The PDK used here is ASAP7 with modified .lib files: the timing, capacitance and power values were changed, while the .lef, .gds and wire RC files are unchanged. All results below are for the modified .lib, and differ from what the original PDK gives.

--- src/rtl/ram_sync_nolatch_nrnw_clr.sv ---
// Multi-port register-file RAM: NUM_RD combinational reads, NUM_WR synchronous writes
// (highest port wins), hardware clear sweep, optional write-first bypass, debug peek.
`ifndef ADDR_LEN
`define ADDR_LEN 5
`endif
`ifndef DATA_LEN
`define DATA_LEN 32
`endif

module ram_sync_nolatch_nrnw_clr #(
  parameter int                         BRAM_ADDR_WIDTH = `ADDR_LEN,
  parameter int                         BRAM_DATA_WIDTH = `DATA_LEN,
  parameter int                         DATA_DEPTH      = 32,
  parameter int                         NUM_RD          = 4,
  parameter int                         NUM_WR          = 2,
  parameter bit                         BYPASS          = 1'b0,
  parameter logic [BRAM_DATA_WIDTH-1:0] CLEAR_VALUE     = '0
) (
  input  logic                                clk,
  input  logic                                reset,
  input  logic                                clear,
  input  logic [NUM_RD*BRAM_ADDR_WIDTH-1:0]   raddr,
  output logic [NUM_RD*BRAM_DATA_WIDTH-1:0]   rdata,
  input  logic [NUM_WR*BRAM_ADDR_WIDTH-1:0]   waddr,
  input  logic [NUM_WR*BRAM_DATA_WIDTH-1:0]   wdata,
  input  logic [NUM_WR-1:0]                   we,
  output logic                                busy,
  output logic                                wr_conflict,
  input  logic [BRAM_ADDR_WIDTH-1:0]          dbg_addr,
  output logic [BRAM_DATA_WIDTH-1:0]          dbg_data
);

  localparam int AW = BRAM_ADDR_WIDTH;
  localparam int DW = BRAM_DATA_WIDTH;
  localparam logic [AW:0]   DEPTH_C = (AW+1)'(DATA_DEPTH);
  localparam logic [AW-1:0] LAST_C  = AW'(DATA_DEPTH - 1);

  typedef enum logic [0:0] {
    ST_CLEAR = 1'b0,
    ST_READY = 1'b1
  } state_t;

  state_t         state_r, state_nxt_s;
  logic [AW-1:0]  clr_ptr_r, clr_ptr_nxt_s;
  logic           busy_r, busy_nxt_s;
  logic           conflict_r, conflict_nxt_s;
  logic [DW-1:0]  mem_r [DATA_DEPTH];

  logic [AW-1:0]  wa_s [NUM_WR];
  logic [DW-1:0]  wd_s [NUM_WR];
  logic [NUM_WR-1:0] wvalid_s;

  function automatic logic in_range(input logic [AW-1:0] addr);
    return ({1'b0, addr} < DEPTH_C);
  endfunction

  // Unpack write ports; a write is accepted only in READY, in range, and not on a clear edge
  always_comb begin
    for (int j = 0; j < NUM_WR; j++) begin
      wa_s[j]     = waddr[j*AW +: AW];
      wd_s[j]     = wdata[j*DW +: DW];
      wvalid_s[j] = we[j] && in_range(wa_s[j]) && (state_r == ST_READY) && !clear;
    end
  end

  // Flag any pair of accepted writes aimed at the same entry
  always_comb begin
    conflict_nxt_s = 1'b0;
    for (int i = 0; i < NUM_WR; i++) begin
      for (int k = i + 1; k < NUM_WR; k++) begin
        if (wvalid_s[i] && wvalid_s[k] && (wa_s[i] == wa_s[k])) begin
          conflict_nxt_s = 1'b1;
        end else begin
          conflict_nxt_s = conflict_nxt_s;
        end
      end
    end
  end

  // Clear-sweep sequencer next state; a clear request restarts the sweep from any state
  always_comb begin
    state_nxt_s   = state_r;
    clr_ptr_nxt_s = clr_ptr_r;
    busy_nxt_s    = busy_r;
    case (state_r)
      ST_CLEAR: begin
        if (clr_ptr_r == LAST_C) begin
          state_nxt_s = ST_READY;
          busy_nxt_s  = 1'b0;
        end else begin
          clr_ptr_nxt_s = clr_ptr_r + AW'(1);
        end
      end
      ST_READY: begin
        busy_nxt_s = 1'b0;
      end
      default: begin
        state_nxt_s   = ST_CLEAR;
        clr_ptr_nxt_s = '0;
        busy_nxt_s    = 1'b1;
      end
    endcase
    if (clear) begin
      state_nxt_s   = ST_CLEAR;
      clr_ptr_nxt_s = '0;
      busy_nxt_s    = 1'b1;
    end else begin
      state_nxt_s = state_nxt_s;
    end
  end

  // Sequencer and status registers
  always_ff @(posedge clk or posedge reset) begin
    if (reset) begin
      state_r    <= ST_CLEAR;
      clr_ptr_r  <= '0;
      busy_r     <= 1'b1;
      conflict_r <= 1'b0;
    end else begin
      state_r    <= state_nxt_s;
      clr_ptr_r  <= clr_ptr_nxt_s;
      busy_r     <= busy_nxt_s;
      conflict_r <= conflict_nxt_s;
    end
  end

  // Storage array: sweep writes CLEAR_VALUE, otherwise later ports override earlier ones
  always_ff @(posedge clk) begin
    if (state_r == ST_CLEAR) begin
      mem_r[clr_ptr_r] <= CLEAR_VALUE;
    end else begin
      for (int j = 0; j < NUM_WR; j++) begin
        if (wvalid_s[j]) begin
          mem_r[wa_s[j]] <= wd_s[j];
        end
      end
    end
  end

  // Combinational read ports with optional write-first forwarding
  always_comb begin
    rdata = '0;
    for (int k = 0; k < NUM_RD; k++) begin
      if (busy_r || !in_range(raddr[k*AW +: AW])) begin
        rdata[k*DW +: DW] = CLEAR_VALUE;
      end else begin
        rdata[k*DW +: DW] = mem_r[raddr[k*AW +: AW]];
        for (int j = 0; j < NUM_WR; j++) begin
          if (BYPASS && wvalid_s[j] && (wa_s[j] == raddr[k*AW +: AW])) begin
            rdata[k*DW +: DW] = wd_s[j];
          end else begin
            rdata[k*DW +: DW] = rdata[k*DW +: DW];
          end
        end
      end
    end
  end

  // Debug peek never forwards in-flight writes
  always_comb begin
    if (busy_r || !in_range(dbg_addr)) begin
      dbg_data = CLEAR_VALUE;
    end else begin
      dbg_data = mem_r[dbg_addr];
    end
  end

  assign busy        = busy_r;
  assign wr_conflict = conflict_r;

endmodule

--- config.mk ---
export PLATFORM = asap7
export DESIGN_NAME = ram_sync_nolatch_nrnw_clr
export DESIGN_NICKNAME = d
export VERILOG_FILES = /design/src/rtl/ram_sync_nolatch_nrnw_clr.sv
export SDC_FILE = /design/constraint.sdc
export NUM_CORES = 2
export LEC_CHECK = 0
export BUFFER_PORTS_ARGS = -buffer_cell BUFx2_ASAP7_75t_R
export CAP_MARGIN = 20
export CELL_PAD_IN_SITES_DETAIL_PLACEMENT = 1
export CELL_PAD_IN_SITES_GLOBAL_PLACEMENT = 1
export CORE_MARGIN = 1
export CORE_UTILIZATION = 29
export CORNER = TC
export DETAILED_ROUTE_END_ITERATION = 6
export PLACE_DENSITY = 0.56
export SYNTH_ARGS = -nofsm -noshare
export SYNTH_HDL_FRONTEND = slang
export SYNTH_SLANG_ARGS = --single-unit
export TC_NLDM_LIB_FILES = /design/modified/asap7sc7p5t_AO_RVT_TT_nldm_211120.lib /design/modified/asap7sc7p5t_INVBUF_RVT_TT_nldm_220122.lib /design/modified/asap7sc7p5t_OA_RVT_TT_nldm_211120.lib /design/modified/asap7sc7p5t_SIMPLE_RVT_TT_nldm_211120.lib /design/modified/asap7sc7p5t_SEQ_RVT_TT_nldm_220123.lib
--- constraint.sdc ---
# times in ps, capacitances in fF
create_clock -name clk -period 256 [get_ports clk]
set_clock_uncertainty 5 [all_clocks]
set_input_delay 38.4 -clock clk [delete_from_list [all_inputs] [get_ports clk]]
set_output_delay 38.4 -clock clk [all_outputs]
set_load 3 [all_outputs]
--- asap7_excerpts/config.mk ---
# Some lines of asap7/config.mk
# A value set with ?= is a default, which the design's own settings replace.
export DONT_USE_CELLS          = *x1p*_ASAP7* *xp*_ASAP7*
export DONT_USE_CELLS          += SDF* ICG*
export MIN_ROUTING_LAYER       ?= M2
export MIN_CLK_ROUTING_LAYER   ?= M4
export MAX_ROUTING_LAYER       ?= M7
--- asap7_excerpts/tech.lef ---
# Some lines of asap7/lef/asap7_tech_1x_201209.lef
LAYER M1
  TYPE ROUTING ;
  DIRECTION VERTICAL ;
  PITCH 0.036 ;
  WIDTH 0.018 ;
END M1
LAYER M2
  TYPE ROUTING ;
  DIRECTION HORIZONTAL ;
  WIDTH 0.018 ;
  PITCH 0.045 0.036 ;
END M2
LAYER M3
  TYPE ROUTING ;
  DIRECTION VERTICAL ;
  PITCH 0.036 ;
  WIDTH 0.018 ;
END M3
LAYER M4
  TYPE ROUTING ;
  DIRECTION HORIZONTAL ;
  PITCH 0.048 ;
  WIDTH 0.024 ;
END M4
LAYER M5
  TYPE ROUTING ;
  DIRECTION VERTICAL ;
  PITCH 0.048 ;
  WIDTH 0.024 ;
END M5
LAYER M6
  TYPE ROUTING ;
  DIRECTION HORIZONTAL ;
  PITCH 0.064 ;
  WIDTH 0.032 ;
END M6
LAYER M7
  TYPE ROUTING ;
  DIRECTION VERTICAL ;
  PITCH 0.064 ;
  WIDTH 0.032 ;
  TYPE ROUTING ;
  DIRECTION VERTICAL ;
END M7
# Some lines of asap7/lef/asap7sc7p5t_28_R_1x_220121a.lef
SITE asap7sc7p5t
  CLASS CORE ;
  SIZE 0.054 BY 0.270 ;
END asap7sc7p5t
--- asap7_excerpts/setRC.tcl ---
# Some lines of asap7/setRC.tcl
# kohm/um and fF/um, for estimates until the routed wires are extracted.
set_layer_rc -layer M2 -resistance 4.62311E-02 -capacitance 1.84542E-01
set_layer_rc -layer M3 -resistance 3.63251E-02 -capacitance 1.53955E-01
set_layer_rc -layer M4 -resistance 2.03083E-02 -capacitance 1.89434E-01
set_layer_rc -layer M5 -resistance 1.93005E-02 -capacitance 1.71593E-01
set_layer_rc -layer M6 -resistance 1.18619E-02 -capacitance 1.76146E-01
set_layer_rc -layer M7 -resistance 1.25311E-02 -capacitance 1.47030E-01
set_wire_rc -signal -resistance 3.23151E-02 -capacitance 1.73323E-01
set_wire_rc -clock -resistance 5.13971E-02 -capacitance 1.44549E-01
--- asap7_excerpts/modified/cells.lib ---
/* modified .lib (not the original values) */
/* Excerpt of the modified library that the flow read. It holds, for a selection of cell families,
   the type with the most instances after synthesis. Some cells of the worst setup path after layout
   are included. Some of that path's arcs have their delay table, with only the index points near
   the path's slews and loads. Of an arc's conditions, only those that set its delay on the path are
   kept. Further tables are examples, with their first few index points only. Units and nominal
   conditions, the same in each file, are given once. Other cells, attributes and tables are
   omitted. */
/* /design/modified/asap7sc7p5t_AO_RVT_TT_nldm_211120.lib (modified) */
library (asap7sc7p5t_AO_RVT_TT_nldm_211120) {
  delay_model : table_lookup;
  capacitive_load_unit (1,ff);
  leakage_power_unit : "1pW";
  time_unit : "1ps";
  voltage_unit : "1V";
  input_threshold_pct_fall : 50;
  input_threshold_pct_rise : 50;
  nom_voltage : 0.7;
  output_threshold_pct_fall : 50;
  output_threshold_pct_rise : 50;
  slew_lower_threshold_pct_fall : 10;
  slew_lower_threshold_pct_rise : 10;
  slew_upper_threshold_pct_fall : 90;
  slew_upper_threshold_pct_rise : 90;
  lu_table_template (delay_template_7x7_x1) {
    variable_1 : input_net_transition;
    variable_2 : total_output_net_capacitance;
  }
  cell (AO221x1_ASAP7_75t_R) {
    area : 0.1458;
    leakage_power () {
      value : 168.301;
    }
    pin (Y) {
      direction : output;
      function : "(A1 * A2) + (B1 * B2) + (C)";
    }
    pin (A1) {
      direction : input;
      capacitance : 0.353932;
    }
    pin (A2) {
      direction : input;
      capacitance : 0.328205;
    }
    pin (B1) {
      direction : input;
      capacitance : 0.388377;
    }
    pin (B2) {
      direction : input;
      capacitance : 0.363715;
    }
    pin (C) {
      direction : input;
      capacitance : 0.361243;
    }
  }
  cell (AOI22x1_ASAP7_75t_R) {
    area : 0.1458;
    pin (Y) {
      direction : output;
      function : "(!A1 * !B1) + (!A1 * !B2) + (!A2 * !B1) + (!A2 * !B2)";
      timing () {
        related_pin : "A1";
        timing_sense : negative_unate;
        timing_type : combinational;
        when : "(A2 * !B1 * B2)";
        cell_rise (delay_template_7x7_x1) {
          index_1 ("5, 10, 20");
          index_2 ("0.72, 1.44");
          values ( \
            "9.52952, 11.8355", \
            "10.7737, 13.0236", \
            "13.4141, 15.68" \
          );
        }
      }
    }
    pin (A1) {
      direction : input;
      capacitance : 0.803438;
    }
    pin (A2) {
      direction : input;
      capacitance : 0.904103;
    }
    pin (B1) {
      direction : input;
      capacitance : 0.733091;
    }
    pin (B2) {
      direction : input;
      capacitance : 0.841013;
    }
  }
}
/* /design/modified/asap7sc7p5t_INVBUF_RVT_TT_nldm_220122.lib (modified) */
library (asap7sc7p5t_INVBUF_RVT_TT_nldm_211120) {
  lu_table_template (delay_template_7x7_x1) {
    variable_1 : input_net_transition;
    variable_2 : total_output_net_capacitance;
  }
  cell (BUFx2_ASAP7_75t_R) {
    area : 0.0729;
    leakage_power () {
      value : 137.79;
    }
    pin (Y) {
      direction : output;
      function : "A";
    }
    pin (A) {
      direction : input;
      capacitance : 0.577021;
    }
  }
  cell (BUFx3_ASAP7_75t_R) {
    area : 0.08748;
    pin (Y) {
      direction : output;
      function : "A";
      timing () {
        related_pin : "A";
        timing_sense : positive_unate;
        timing_type : combinational;
        cell_rise (delay_template_7x7_x1) {
          index_1 ("10, 20, 40");
          index_2 ("2.88, 5.76, 11.52");
          values ( \
            "10.9217, 13.2842, 17.6997", \
            "12.7515, 15.0982, 19.4663", \
            "15.7186, 18.1045, 22.5277" \
          );
        }
      }
    }
    pin (A) {
      direction : input;
      capacitance : 0.679957;
    }
  }
  cell (INVx1_ASAP7_75t_R) {
    area : 0.04374;
    leakage_power () {
      value : 83.9004;
    }
    pin (Y) {
      direction : output;
      function : "!A";
      timing () {
        related_pin : "A";
        timing_sense : negative_unate;
        timing_type : combinational;
        cell_rise (delay_template_7x7_x1) {
          index_1 ("5, 10, 20");
          index_2 ("0.72, 1.44");
          values ( \
            "5.73293, 8.16824", \
            "7.22047, 9.6412", \
            "9.62236, 12.6729" \
          );
        }
      }
    }
    pin (A) {
      direction : input;
      capacitance : 0.619928;
    }
  }
}
/* /design/modified/asap7sc7p5t_OA_RVT_TT_nldm_211120.lib (modified) */
library (asap7sc7p5t_OA_RVT_TT_nldm_211120) {
  lu_table_template (delay_template_7x7_x1) {
    variable_1 : input_net_transition;
    variable_2 : total_output_net_capacitance;
  }
  power_lut_template (power_template_7x7_x1) {
    variable_1 : input_transition_time;
    variable_2 : total_output_net_capacitance;
  }
  cell (OA211x2_ASAP7_75t_R) {
    area : 0.11664;
    leakage_power () {
      value : 236.085;
    }
    pin (Y) {
      direction : output;
      function : "(A1 * B * C) + (A2 * B * C)";
      timing () {
        related_pin : "A1";
        timing_sense : positive_unate;
        timing_type : combinational;
        cell_rise (delay_template_7x7_x1) {
          index_1 ("5, 10");
          index_2 ("1.44, 2.88");
          values ( \
            "17.9739, 20.8344", \
            "18.9366, 21.8007" \
          );
        }
      }
      internal_power () {
        related_pin : "C";
        when : "(!A1 * A2 * B)";
        rise_power (power_template_7x7_x1) {
          index_1 ("5, 10, 20");
          index_2 ("1.44, 2.88");
          values ( \
            "0.237186, 0.244977", \
            "0.234702, 0.242668", \
            "0.232933, 0.240288" \
          );
        }
      }
    }
    pin (A1) {
      direction : input;
      capacitance : 0.395355;
    }
    pin (A2) {
      direction : input;
      capacitance : 0.418695;
    }
    pin (B) {
      direction : input;
      capacitance : 0.318988;
    }
    pin (C) {
      direction : input;
      capacitance : 0.327608;
    }
  }
}
/* /design/modified/asap7sc7p5t_SIMPLE_RVT_TT_nldm_211120.lib (modified) */
library (asap7sc7p5t_SIMPLE_RVT_TT_nldm_211120) {
  lu_table_template (delay_template_7x7_x1) {
    variable_1 : input_net_transition;
    variable_2 : total_output_net_capacitance;
  }
  power_lut_template (power_template_7x7_x1) {
    variable_1 : input_transition_time;
    variable_2 : total_output_net_capacitance;
  }
  cell (AND3x1_ASAP7_75t_R) {
    area : 0.08748;
    leakage_power () {
      value : 136.026;
    }
    pin (Y) {
      direction : output;
      function : "(A * B * C)";
    }
    pin (A) {
      direction : input;
      capacitance : 0.524882;
    }
    pin (B) {
      direction : input;
      capacitance : 0.492183;
    }
    pin (C) {
      direction : input;
      capacitance : 0.491538;
    }
  }
  cell (AND4x1_ASAP7_75t_R) {
    area : 0.10206;
    pin (Y) {
      direction : output;
      function : "(A * B * C * D)";
      timing () {
        related_pin : "B";
        timing_sense : positive_unate;
        timing_type : combinational;
        cell_rise (delay_template_7x7_x1) {
          index_1 ("5, 10, 20, 40");
          index_2 ("0.72, 1.44, 2.88, 5.76");
          values ( \
            "26.5988, 30.5681, 37.1958, 48.8567", \
            "27.6112, 31.5584, 38.1911, 49.8833", \
            "29.6836, 33.6214, 40.2446, 51.9097", \
            "33.8536, 37.8377, 44.3528, 56.0976" \
          );
        }
      }
    }
    pin (A) {
      direction : input;
      capacitance : 0.529212;
    }
    pin (B) {
      direction : input;
      capacitance : 0.491744;
    }
    pin (C) {
      direction : input;
      capacitance : 0.488881;
    }
    pin (D) {
      direction : input;
      capacitance : 0.505323;
    }
  }
  cell (NAND2x1_ASAP7_75t_R) {
    area : 0.08748;
    leakage_power () {
      value : 124.08;
    }
    pin (Y) {
      direction : output;
      function : "(!A) + (!B)";
      timing () {
        related_pin : "A";
        timing_sense : negative_unate;
        timing_type : combinational;
        cell_rise (delay_template_7x7_x1) {
          index_1 ("5, 10");
          index_2 ("0.72, 1.44, 2.88");
          values ( \
            "6.84889, 8.80526, 12.621", \
            "7.98105, 10.0016, 13.8047" \
          );
        }
      }
      internal_power () {
        related_pin : "B";
        rise_power (power_template_7x7_x1) {
          index_1 ("5, 10");
          index_2 ("0.72, 1.44, 2.88");
          values ( \
            "0.224918, 0.233865, 0.241112", \
            "0.21607, 0.22308, 0.231188" \
          );
        }
      }
    }
    pin (A) {
      direction : input;
      capacitance : 1.0595;
    }
    pin (B) {
      direction : input;
      capacitance : 1.05965;
    }
  }
  cell (NOR2x1_ASAP7_75t_R) {
    area : 0.08748;
    leakage_power () {
      value : 90.2691;
    }
    pin (Y) {
      direction : output;
      function : "(!A * !B)";
      timing () {
        related_pin : "A";
        timing_sense : negative_unate;
        timing_type : combinational;
        cell_rise (delay_template_7x7_x1) {
          index_1 ("5, 10");
          index_2 ("0.72, 1.44");
          values ( \
            "8.54645, 11.13", \
            "9.93105, 12.535" \
          );
        }
      }
    }
    pin (A) {
      direction : input;
      capacitance : 0.89121;
    }
    pin (B) {
      direction : input;
      capacitance : 0.90529;
    }
  }
  cell (OR3x1_ASAP7_75t_R) {
    area : 0.08748;
    leakage_power () {
      value : 146.204;
    }
    pin (Y) {
      direction : output;
      function : "(A) + (B) + (C)";
    }
    pin (A) {
      direction : input;
      capacitance : 0.455462;
    }
    pin (B) {
      direction : input;
      capacitance : 0.425858;
    }
    pin (C) {
      direction : input;
      capacitance : 0.426078;
    }
  }
  cell (OR4x1_ASAP7_75t_R) {
    area : 0.10206;
    pin (Y) {
      direction : output;
      function : "(A) + (B) + (C) + (D)";
      timing () {
        related_pin : "C";
        timing_sense : positive_unate;
        timing_type : combinational;
        cell_rise (delay_template_7x7_x1) {
          index_1 ("20, 40");
          index_2 ("1.44, 2.88, 5.76");
          values ( \
            "14.4124, 18.1748, 25.5302", \
            "17.3553, 21.1308, 28.514" \
          );
        }
      }
    }
    pin (A) {
      direction : input;
      capacitance : 0.459055;
    }
    pin (B) {
      direction : input;
      capacitance : 0.424928;
    }
    pin (C) {
      direction : input;
      capacitance : 0.421788;
    }
    pin (D) {
      direction : input;
      capacitance : 0.436769;
    }
  }
  cell (TIEHIx1_ASAP7_75t_R) {
    area : 0.04374;
    leakage_power () {
      value : 1.42924;
    }
    pin (H) {
      direction : output;
      function : "1";
    }
  }
  cell (XNOR2x2_ASAP7_75t_R) {
    area : 0.16038;
    leakage_power () {
      value : 387.921;
    }
    pin (Y) {
      direction : output;
      function : "(A * B) + (!A * !B)";
      timing () {
        related_pin : "A";
        timing_sense : positive_unate;
        timing_type : combinational;
        when : "B";
        cell_rise (delay_template_7x7_x1) {
          index_1 ("5, 10, 20");
          index_2 ("1.44, 2.88, 5.76");
          values ( \
            "15.194, 17.7582, 22.1617", \
            "15.9951, 18.559, 22.9634", \
            "17.5549, 20.1103, 24.4984" \
          );
        }
      }
    }
    pin (A) {
      direction : input;
      capacitance : 0.739218;
    }
    pin (B) {
      direction : input;
      capacitance : 0.714664;
    }
  }
}
/* /design/modified/asap7sc7p5t_SEQ_RVT_TT_nldm_220123.lib (modified) */
library (asap7sc7p5t_SEQ_RVT_TT_nldm_220123) {
  lu_table_template (delay_template_7x7) {
    variable_1 : input_net_transition;
    variable_2 : total_output_net_capacitance;
  }
  power_lut_template (passive_power_template_7x1) {
    variable_1 : input_transition_time;
  }
  cell (DFFHQNx1_ASAP7_75t_R) {
    area : 0.2916;
    leakage_power () {
      value : 209.061;
    }
    pin (QN) {
      direction : output;
      function : "IQN";
      timing () {
        related_pin : "CLK";
        timing_sense : non_unate;
        timing_type : rising_edge;
        cell_fall (delay_template_7x7) {
          index_1 ("5, 10");
          index_2 ("1.44, 2.88");
          values ( \
            "32.9089, 38.3142", \
            "34.0382, 39.444" \
          );
        }
      }
    }
    pin (CLK) {
      direction : input;
      capacitance : 0.351305;
      internal_power () {
        when : "(!D * !QN)";
        fall_power (passive_power_template_7x1) {
          index_1 ("5, 10");
          values ( \
            "0.407424, 0.404988" \
          );
        }
      }
    }
    pin (D) {
      direction : input;
      capacitance : 0.413528;
    }
    ff (IQN,IQNN) {
      clocked_on : "CLK";
      next_state : "!D";
    }
  }
}
The following results are with the modified .lib, not the original.
==> Word-level counts from Yosys, hierarchy flattened <==
Memories as Yosys holds them, arrays and structs flattened.
Index checks and enable logic that the tools add are counted.
{ "op_classes": {"eq_ne": 5, "muxes": 25, "reduce_logical": 9, "add_sub_neg": 1, "n_bitwise": 1} }
{ "ops": {"columns": ["cell", "n"], "rows": [
  ["$mux W32", 6],
  ["$reduce_or A32 Y1", 1],
  ["$mux W5", 4],
  ["$mux W1", 14],
  ["$logic_and A1 B1 Y1", 6],
  ["$add A5 B1 Y5 const B", 1],
  ["$eq A5 B5 Y1", 1],
  ["$eq A5 B5 Y1 const B", 1],
  ["$ne A2 B2 Y1 const B", 2],
  ["$ne A3 B3 Y1 const B", 1],
  ["$pmux W1 S2", 1],
  ["$reduce_and A2 Y1", 1],
  ["$logic_not A1 Y1", 1],
  ["$not A1 Y1", 1]
]} }
{ "totals": {"ram_bits": 1024, "inputBits": 104, "register_bits": 8, "mem_count": 1} }
{ "mem_list": {"columns": ["memory", "words", "word_bits", "rd", "rd_ports_with_merged_regs", "write_ports", "line_no", "text"], "rows": [
  ["mem_r", 32, 32, 5, 0, 2, "47", "logic [DW-1:0] mem_r [DATA_DEPTH];"]
]} }

==> Longest topological paths before layout <==
{ "depth": {"depth_word": 7, "depth_mapped": 10, "mapped_depth_nobuf": 6} }

==> Least setup slack after synthesis <==
No wires, ideal clock.
{ "synth_path": {"kind": "input-to-output", "startpoint": "in raddr[6]", "endpoint": "out rdata[62]", "cell_stages": 9, "arrival_time_ps": 204.9, "setup_slack_ps": 7.7, "cell_sequence": "BUFx2 > BUFx2 > BUFx2 > BUFx2 > NAND2x1 > OA211x2 > OR4x1 > OA211x2 > OA21x2"} }
{ "synth_between": {"elab_chain_cells": 2} }
{ "synth_lines": {"columns": ["element", "line_no", "text"], "rows": [
  ["from (decl)", "22", "input logic [NUM_RD*BRAM_ADDR_WIDTH-1:0] raddr,"],
  ["$mem_v2 Z32 W32", null, null],
  ["$mux W32", "144", "if (busy_r || !in_range(raddr[k*AW +: AW])) begin"],
  ["to (decl)", "23", "output logic [NUM_RD*BRAM_DATA_WIDTH-1:0] rdata,"]
]} }
No other way between the ends.

==> The excerpt's cells in the synthesized netlist <==
{ "synth_cell_usage": {"columns": ["lib_cell", "n", "total_area_um2"], "rows": [
  ["OA211x2", 2673, 311.779],
  ["NAND2x1", 2454, 214.676],
  ["BUFx2", 2072, 151.049],
  ["INVx1", 1046, 45.752],
  ["DFFHQNx1", 1024, 298.598],
  ["OR3x1", 770, 67.360],
  ["AO221x1", 768, 111.974],
  ["OR4x1", 483, 49.295],
  ["AND3x1", 371, 32.455],
  ["NOR2x1", 229, 20.033],
  ["BUFx3", 32, 2.799],
  ["AND4x1", 23, 2.347],
  ["AOI22x1", 20, 2.916],
  ["XNOR2x2", 6, 0.962],
  ["TIEHIx1", 1, 0.044],
  ["types not in the excerpt (16)", 1744, 173.954],
  ["all cells", 13716, 1485.994]
]} }

==> Cell delays on the worst setup path of the routed design <==
Extracted parasitics: loads include the wires, and delays are computed at the effective capacitance, not at the whole load.
{ "layout_path_start": {"kind": "reg-to-output", "launch_clk_at_ps": 64.5} }
{ "layout_arcs": {"columns": ["lib_cell", "arc", "edges", "wire_delay_in_ps", "in_slew_ps", "fanout", "load_cap_fF", "arc_delay_ps"], "rows": [
  ["DFFHQNx1", "CLK->QN", "rise->fall", 0.0, 9.0, 2, 1.82, 35.2],
  ["AND2x2", "B->Y", "fall->fall", 0.2, 18.3, 1, 0.51, 20.7],
  ["AO21x1", "B->Y", "fall->fall", 0.0, 6.6, 1, 0.86, 17.4],
  ["AOI22x1", "A1->Y", "fall->rise", 0.1, 8.7, 1, 1.38, 12.5],
  ["AND3x1", "C->Y", "rise->rise", 0.2, 18.3, 1, 2.70, 33.1],
  ["OR4x1", "C->Y", "rise->rise", 0.7, 29.1, 1, 1.61, 16.1],
  ["AND4x1", "B->Y", "rise->rise", 0.3, 12.0, 1, 2.84, 38.1],
  ["BUFx3", "A->Y", "rise->rise", 0.8, 31.8, 1, 3.07, 14.2],
  ["BUFx6f", "A->Y", "rise->rise", 1.2, 9.0, 1, 3.70, 9.1]
]} }
{ "layout_path_end": {"arrival_time_ps": 265.1, "required_time_ps": 212.6, "setup_slack_ps": -52.5} }

The following results are with the modified .lib, not the original.
==> impl_metrics.sql <==
INSERT INTO impl_metrics (metric_group, metric, value, unit) VALUES
('pwr', 'power', '14.1', 'mW'),
('pwr', 'power.switching', '4.69', 'mW'),
('drt', 'wirelength', '91.1', 'mm'),
('yosys', 'synthesis.area_per_instance', '0.108', 'µm²'),
('yosys', 'number_of_synthesis_warnings', '1', ''),
('floorplan', 'initial_utilization', '0.291', ''),
('place', 'port_buffers', '265', ''),
('critical_path', 'critPathKind', 'flip-flop to output pin', ''),
('sta', 'finalCritPeriodShare', '1.20', ''),
('global_route', 'grt_util_all_layers', '0.187', ''),
('floorplan', 'fp.dieArea', '0.00541', 'mm²'),
('yosys', 'synth_seq_cells', '1032', ''),
('global_route', 'first_pass_grt_wire_length', '112', 'mm'),
('clock_tree', 'cts_buffers', '58', ''),
('pwr', 'share_comb_of_total_power', '0.359', ''),
('drt', 'drc', '0', ''),
('place', 'placed_instances', '14500', ''),
('finish', 'sequential_area', '304', 'µm²'),
('pwr', 'power.ir.vdd_worst', '8470', 'µV'),
('critical_path', 'critical_path.endpoint_type', 'output pin', ''),
('clock_tree', 'htree_levels', '2', ''),
('finish', 'area_growth', '13.8', '%'),
('sta', 'rsz_0062_raised_after_global_routing', 'yes', ''),
('pwr', 'static-leakage-power', '2390', 'nW'),
('global_route', 'grt_overflow_total', '0', ''),
('pwr', 'power_report.internal_total', '9.36', 'mW'),
('global_route', 'first_global_vias', '127000', ''),
('sta', 'setup-violations-final', '1027', ''),
('clock_tree', 'insertion_delay', '67', 'ps'),
('sta', 'worstMarginPinSlew', '146', 'ps'),
('sta', 'timing.slew.headroom', '0.544', ''),
('critical_path', 'critical_path_peak_fanout', '2', ''),
('floorplan', 'floorplan.rows', '264', ''),
('finish', 'final_layout_size_suffix_gt1_frac', '0.475', ''),
('finish', 'layout.filler_cells', '29800', ''),
('place', 'detailed_place_hpwl', '68.1', 'mm'),
('finish', 'fin_cells', '15100', ''),
('clock_tree', 'clock_tree_from_tritoncts', 'built', ''),
('sta', 'fmax', '3240', 'MHz'),
('critical_path', 'required', '213', 'ps'),
('critical_path', 'setup.worst_path.start_class', 'flip-flop', ''),
('yosys', 'count_of_mapped_cells_out_of_synthesis', '13700', ''),
('yosys', 'yosys.cell_types.count', '31', ''),
('sta', 'postLayoutSetupSlackWorst', '-52.5', 'ps'),
('clock_tree', 'clock-root-buffer', 'BUFx16f_ASAP7_75t_R', ''),
('pwr', 'p_clk_frac', '0.355', ''),
('drt', 'detailedRoute.firstPassIterationCount', '6', ''),
('drt', 'vias', '168000', ''),
('clock_tree', 'cts_num_sinks', '1032', ''),
('pwr', 'share_seq_of_total_power', '0.286', ''),
('drt', 'ant_nets', '0', ''),
('finish', 'nets', '14300', ''),
('sta', 'layout_min_cycle_time', '308', 'ps'),
('floorplan', 'io_pins', '266', ''),
('floorplan', 'core-area', '0.00510', 'mm²'),
('run_status', 'violations', 'setup timing', ''),
('run_status', 'outcome', 'finished, violations left', ''),
('pwr', 'power.density_cell_area', '8310', 'mW/mm²'),
('sta', 'hold_violations', '0', ''),
('yosys', 'synth_seq_area_share', '0.203', ''),
('place', 'place_congestion', '0.698', ''),
('drt', 'post_drt_wl_per_cell', '6.05', 'µm'),
('hold_path', 'hold_path_class', 'primary input to flip-flop', ''),
('drt', 'initialDrtViolationCount', '5506', ''),
('place', 'pre_cts_slack', '-53.3', 'ps'),
('critical_path', 'critPathArrivalTime', '265', 'ps'),
('floorplan', 'chipHeight', '73.6', 'µm'),
('clock_tree', 'clk_pin_slew_worst_paths', '10', 'ps'),
('clock_tree', 'clock_tree_buf_depth', '3', ''),
('drt', 'post_drt_via_cell_ratio', '11.2', ''),
('run', 'drv_cap', '0', ''),
('pwr', 'sw_frac_of_total', '0.334', ''),
('finish', 'antenna_diode_count', '0', ''),
('sta', 'setup_tns', '-13629', 'ps'),
('global_route', 'largest_net_degree_at_the_start_of_global_routing', '60', ''),
('floorplan', 'fp.dieW', '73.6', 'µm'),
('finish', 'multi_input_comb_area', '989', 'µm²'),
('sta', 'drv_slew', '0', ''),
('yosys', 'syn-cell-area', '0.00149', 'mm²');
-- per-layer routing --
layer  share of wire  wire length (µm)  vias to the layer above  GRT usage
M7            0.0019               171                        -    0.00260
M6            0.0053               479                       26    0.00682
M1                 -                 -                    50600          -
M5             0.047              4300                      219     0.0539
M4              0.21             18800                     2376      0.116
M3              0.43             38900                    20300      0.340
M2              0.31             28500                    94900      0.404
-- flip-flops by register name, indices dropped and copies added (netlist names) --
signal       cells
clr_ptr_r        5
state_r          1
busy             1
wr_conflict      1
mem_r         1024
-- power groups by stage --
stage | clock network, mW | logic, mW | registers [mW]
floorplan | 0 | 3.60 | 4.03
global route | 5.05 | 5.09 | 4.03
global placement | 0 | 4.50 | 4.12
finish | 4.99 | 5.04 | 4.02
detailed placement | 0 | 4.52 | 4.12
CTS | 4.90 | 4.72 | 4.03
-- layout make-up --
class | instances | share of cell area
well taps | 794 | 0.0137
tie cells | 8 | 0.000207
clock inverters | 30 | 0.00224
repair buffers | 2549 | 0.173
multi-input cells | 9520 | 0.585
flip-flops and latches | 1032 | 0.180
clock buffers | 80 | 0.0178
inverters | 1046 | 0.0280
-- per-stage QoR --
step	hold slack, ps	instance area (µm²)	utilization
2_1_floorplan	31.6	1490	-
3_5_place_dp	44.2	1570	0.309
5_1_grt	10.3	1690	0.332
6_report	18.4	1690	0.332
3_3_place_gp	43.1	1570	0.309
4_1_cts	0.0174	1660	0.326
-- worst max-delay path, cell delays in order (launching register included) --
cell,delay [ps]
DFFHQNx1_ASAP7_75t_R,35
AND2x2_ASAP7_75t_R,21
AO21x1_ASAP7_75t_R,17
AOI22x1_ASAP7_75t_R,12
AND3x1_ASAP7_75t_R,33
OR4x1_ASAP7_75t_R,16
AND4x1_ASAP7_75t_R,38
BUFx3_ASAP7_75t_R,14
BUFx6f_ASAP7_75t_R,9
-- cell usage after synthesis --
master	number	area, µm²
AOI22x1_ASAP7_75t_R	20	2.92
AO32x1_ASAP7_75t_R	46	5.37
AND4x1_ASAP7_75t_R	23	2.35
BUFx4f_ASAP7_75t_R	2	0.233
DFFASRHQNx1_ASAP7_75t_R	8	3.03
AO21x1_ASAP7_75t_R	525	45.9
NOR2x2_ASAP7_75t_R	1	0.146
AND2x4_ASAP7_75t_R	8	1.17
OA211x2_ASAP7_75t_R	2673	312
OR2x2_ASAP7_75t_R	15	1.31
AND3x1_ASAP7_75t_R	371	32.5
OA22x2_ASAP7_75t_R	27	3.94
AO221x1_ASAP7_75t_R	768	112
TIEHIx1_ASAP7_75t_R	1	0.0437
OR3x1_ASAP7_75t_R	770	67.4
XNOR2x2_ASAP7_75t_R	6	0.962
OR4x1_ASAP7_75t_R	483	49.3
AOI21x1_ASAP7_75t_R	1	0.117
BUFx6f_ASAP7_75t_R	11	1.60
NAND2x1_ASAP7_75t_R	2454	215
AND2x2_ASAP7_75t_R	127	11.1
NOR2x1_ASAP7_75t_R	229	20.0
INVx1_ASAP7_75t_R	1046	45.8
NAND2x2_ASAP7_75t_R	8	1.17
DFFHQNx1_ASAP7_75t_R	1024	299
OR5x1_ASAP7_75t_R	2	0.233
OA21x2_ASAP7_75t_R	957	97.7
AND4x2_ASAP7_75t_R	4	0.467
BUFx3_ASAP7_75t_R	32	2.80
AO211x2_ASAP7_75t_R	2	0.467
BUFx2_ASAP7_75t_R	2072	151
-- placed cells by master, fill, tap and decap left out, types with 34 or more instances in the layout --
master	instances
AND2x4_ASAP7_75t_R	36
DFFHQNx1_ASAP7_75t_R	880
INVx2_ASAP7_75t_R	50
AO32x1_ASAP7_75t_R	42
BUFx24_ASAP7_75t_R	58
BUFx2_ASAP7_75t_R	186
OR3x1_ASAP7_75t_R	770
BUFx6f_ASAP7_75t_R	792
BUFx12f_ASAP7_75t_R	126
NOR2x1_ASAP7_75t_R	223
BUFx3_ASAP7_75t_R	1347
DFFHQNx2_ASAP7_75t_R	144
NAND2x1_ASAP7_75t_R	2428
AND2x2_ASAP7_75t_R	97
OA21x2_ASAP7_75t_R	957
INVx1_ASAP7_75t_R	986
BUFx4f_ASAP7_75t_R	55
OR4x1_ASAP7_75t_R	483
AO21x1_ASAP7_75t_R	523
NAND2x2_ASAP7_75t_R	34
AND3x1_ASAP7_75t_R	338
AO221x1_ASAP7_75t_R	768
OA211x2_ASAP7_75t_R	2673
-- what timing repair did --
action | 4_1_cts | 5_1_grt
setup endpoints to repair | 623 | 1097
cloned | 29 | 33
hold buffers | 89 | 0
resized for setup | 680 | 277
endpoints found under the hold margin | 604 | 0
setup buffers | 254 | 126
pin swaps | 752 | 267
-- path summary, 6_finish.rpt --
path / from / endpoint / slack [ps] / cells after the start
worst max-delay path: mem_r[31][24] / rdata[120] / -52 / 8
worst min-delay path: wdata[15] / mem_r[7][15] / 18 / 4
max in group asynchronous: reset / busy / 188 / 9
worst min register to register: clr_ptr_r[0] / clr_ptr_r[0] / 44 / 2
min in group asynchronous: reset / wr_conflict / 33 / 9
worst max register to register: state_r / mem_r[25][7] / -27 / 10
-- cells by family (layout without fill, tap and decap cells) --
group,count (synthesis),count (layout),share of synthesized area
DFF,1032,1032,0.203
other,1,8,0.0000294
buffers and inverters,3163,3705,0.136
AOI/OAI and AO/OA,5019,5019,0.390
and+or+nand+nor,4495,4495,0.270
xor gates and xnor gates,6,6,0.000648
Note: power is estimated with default switching activity, not from simulation.
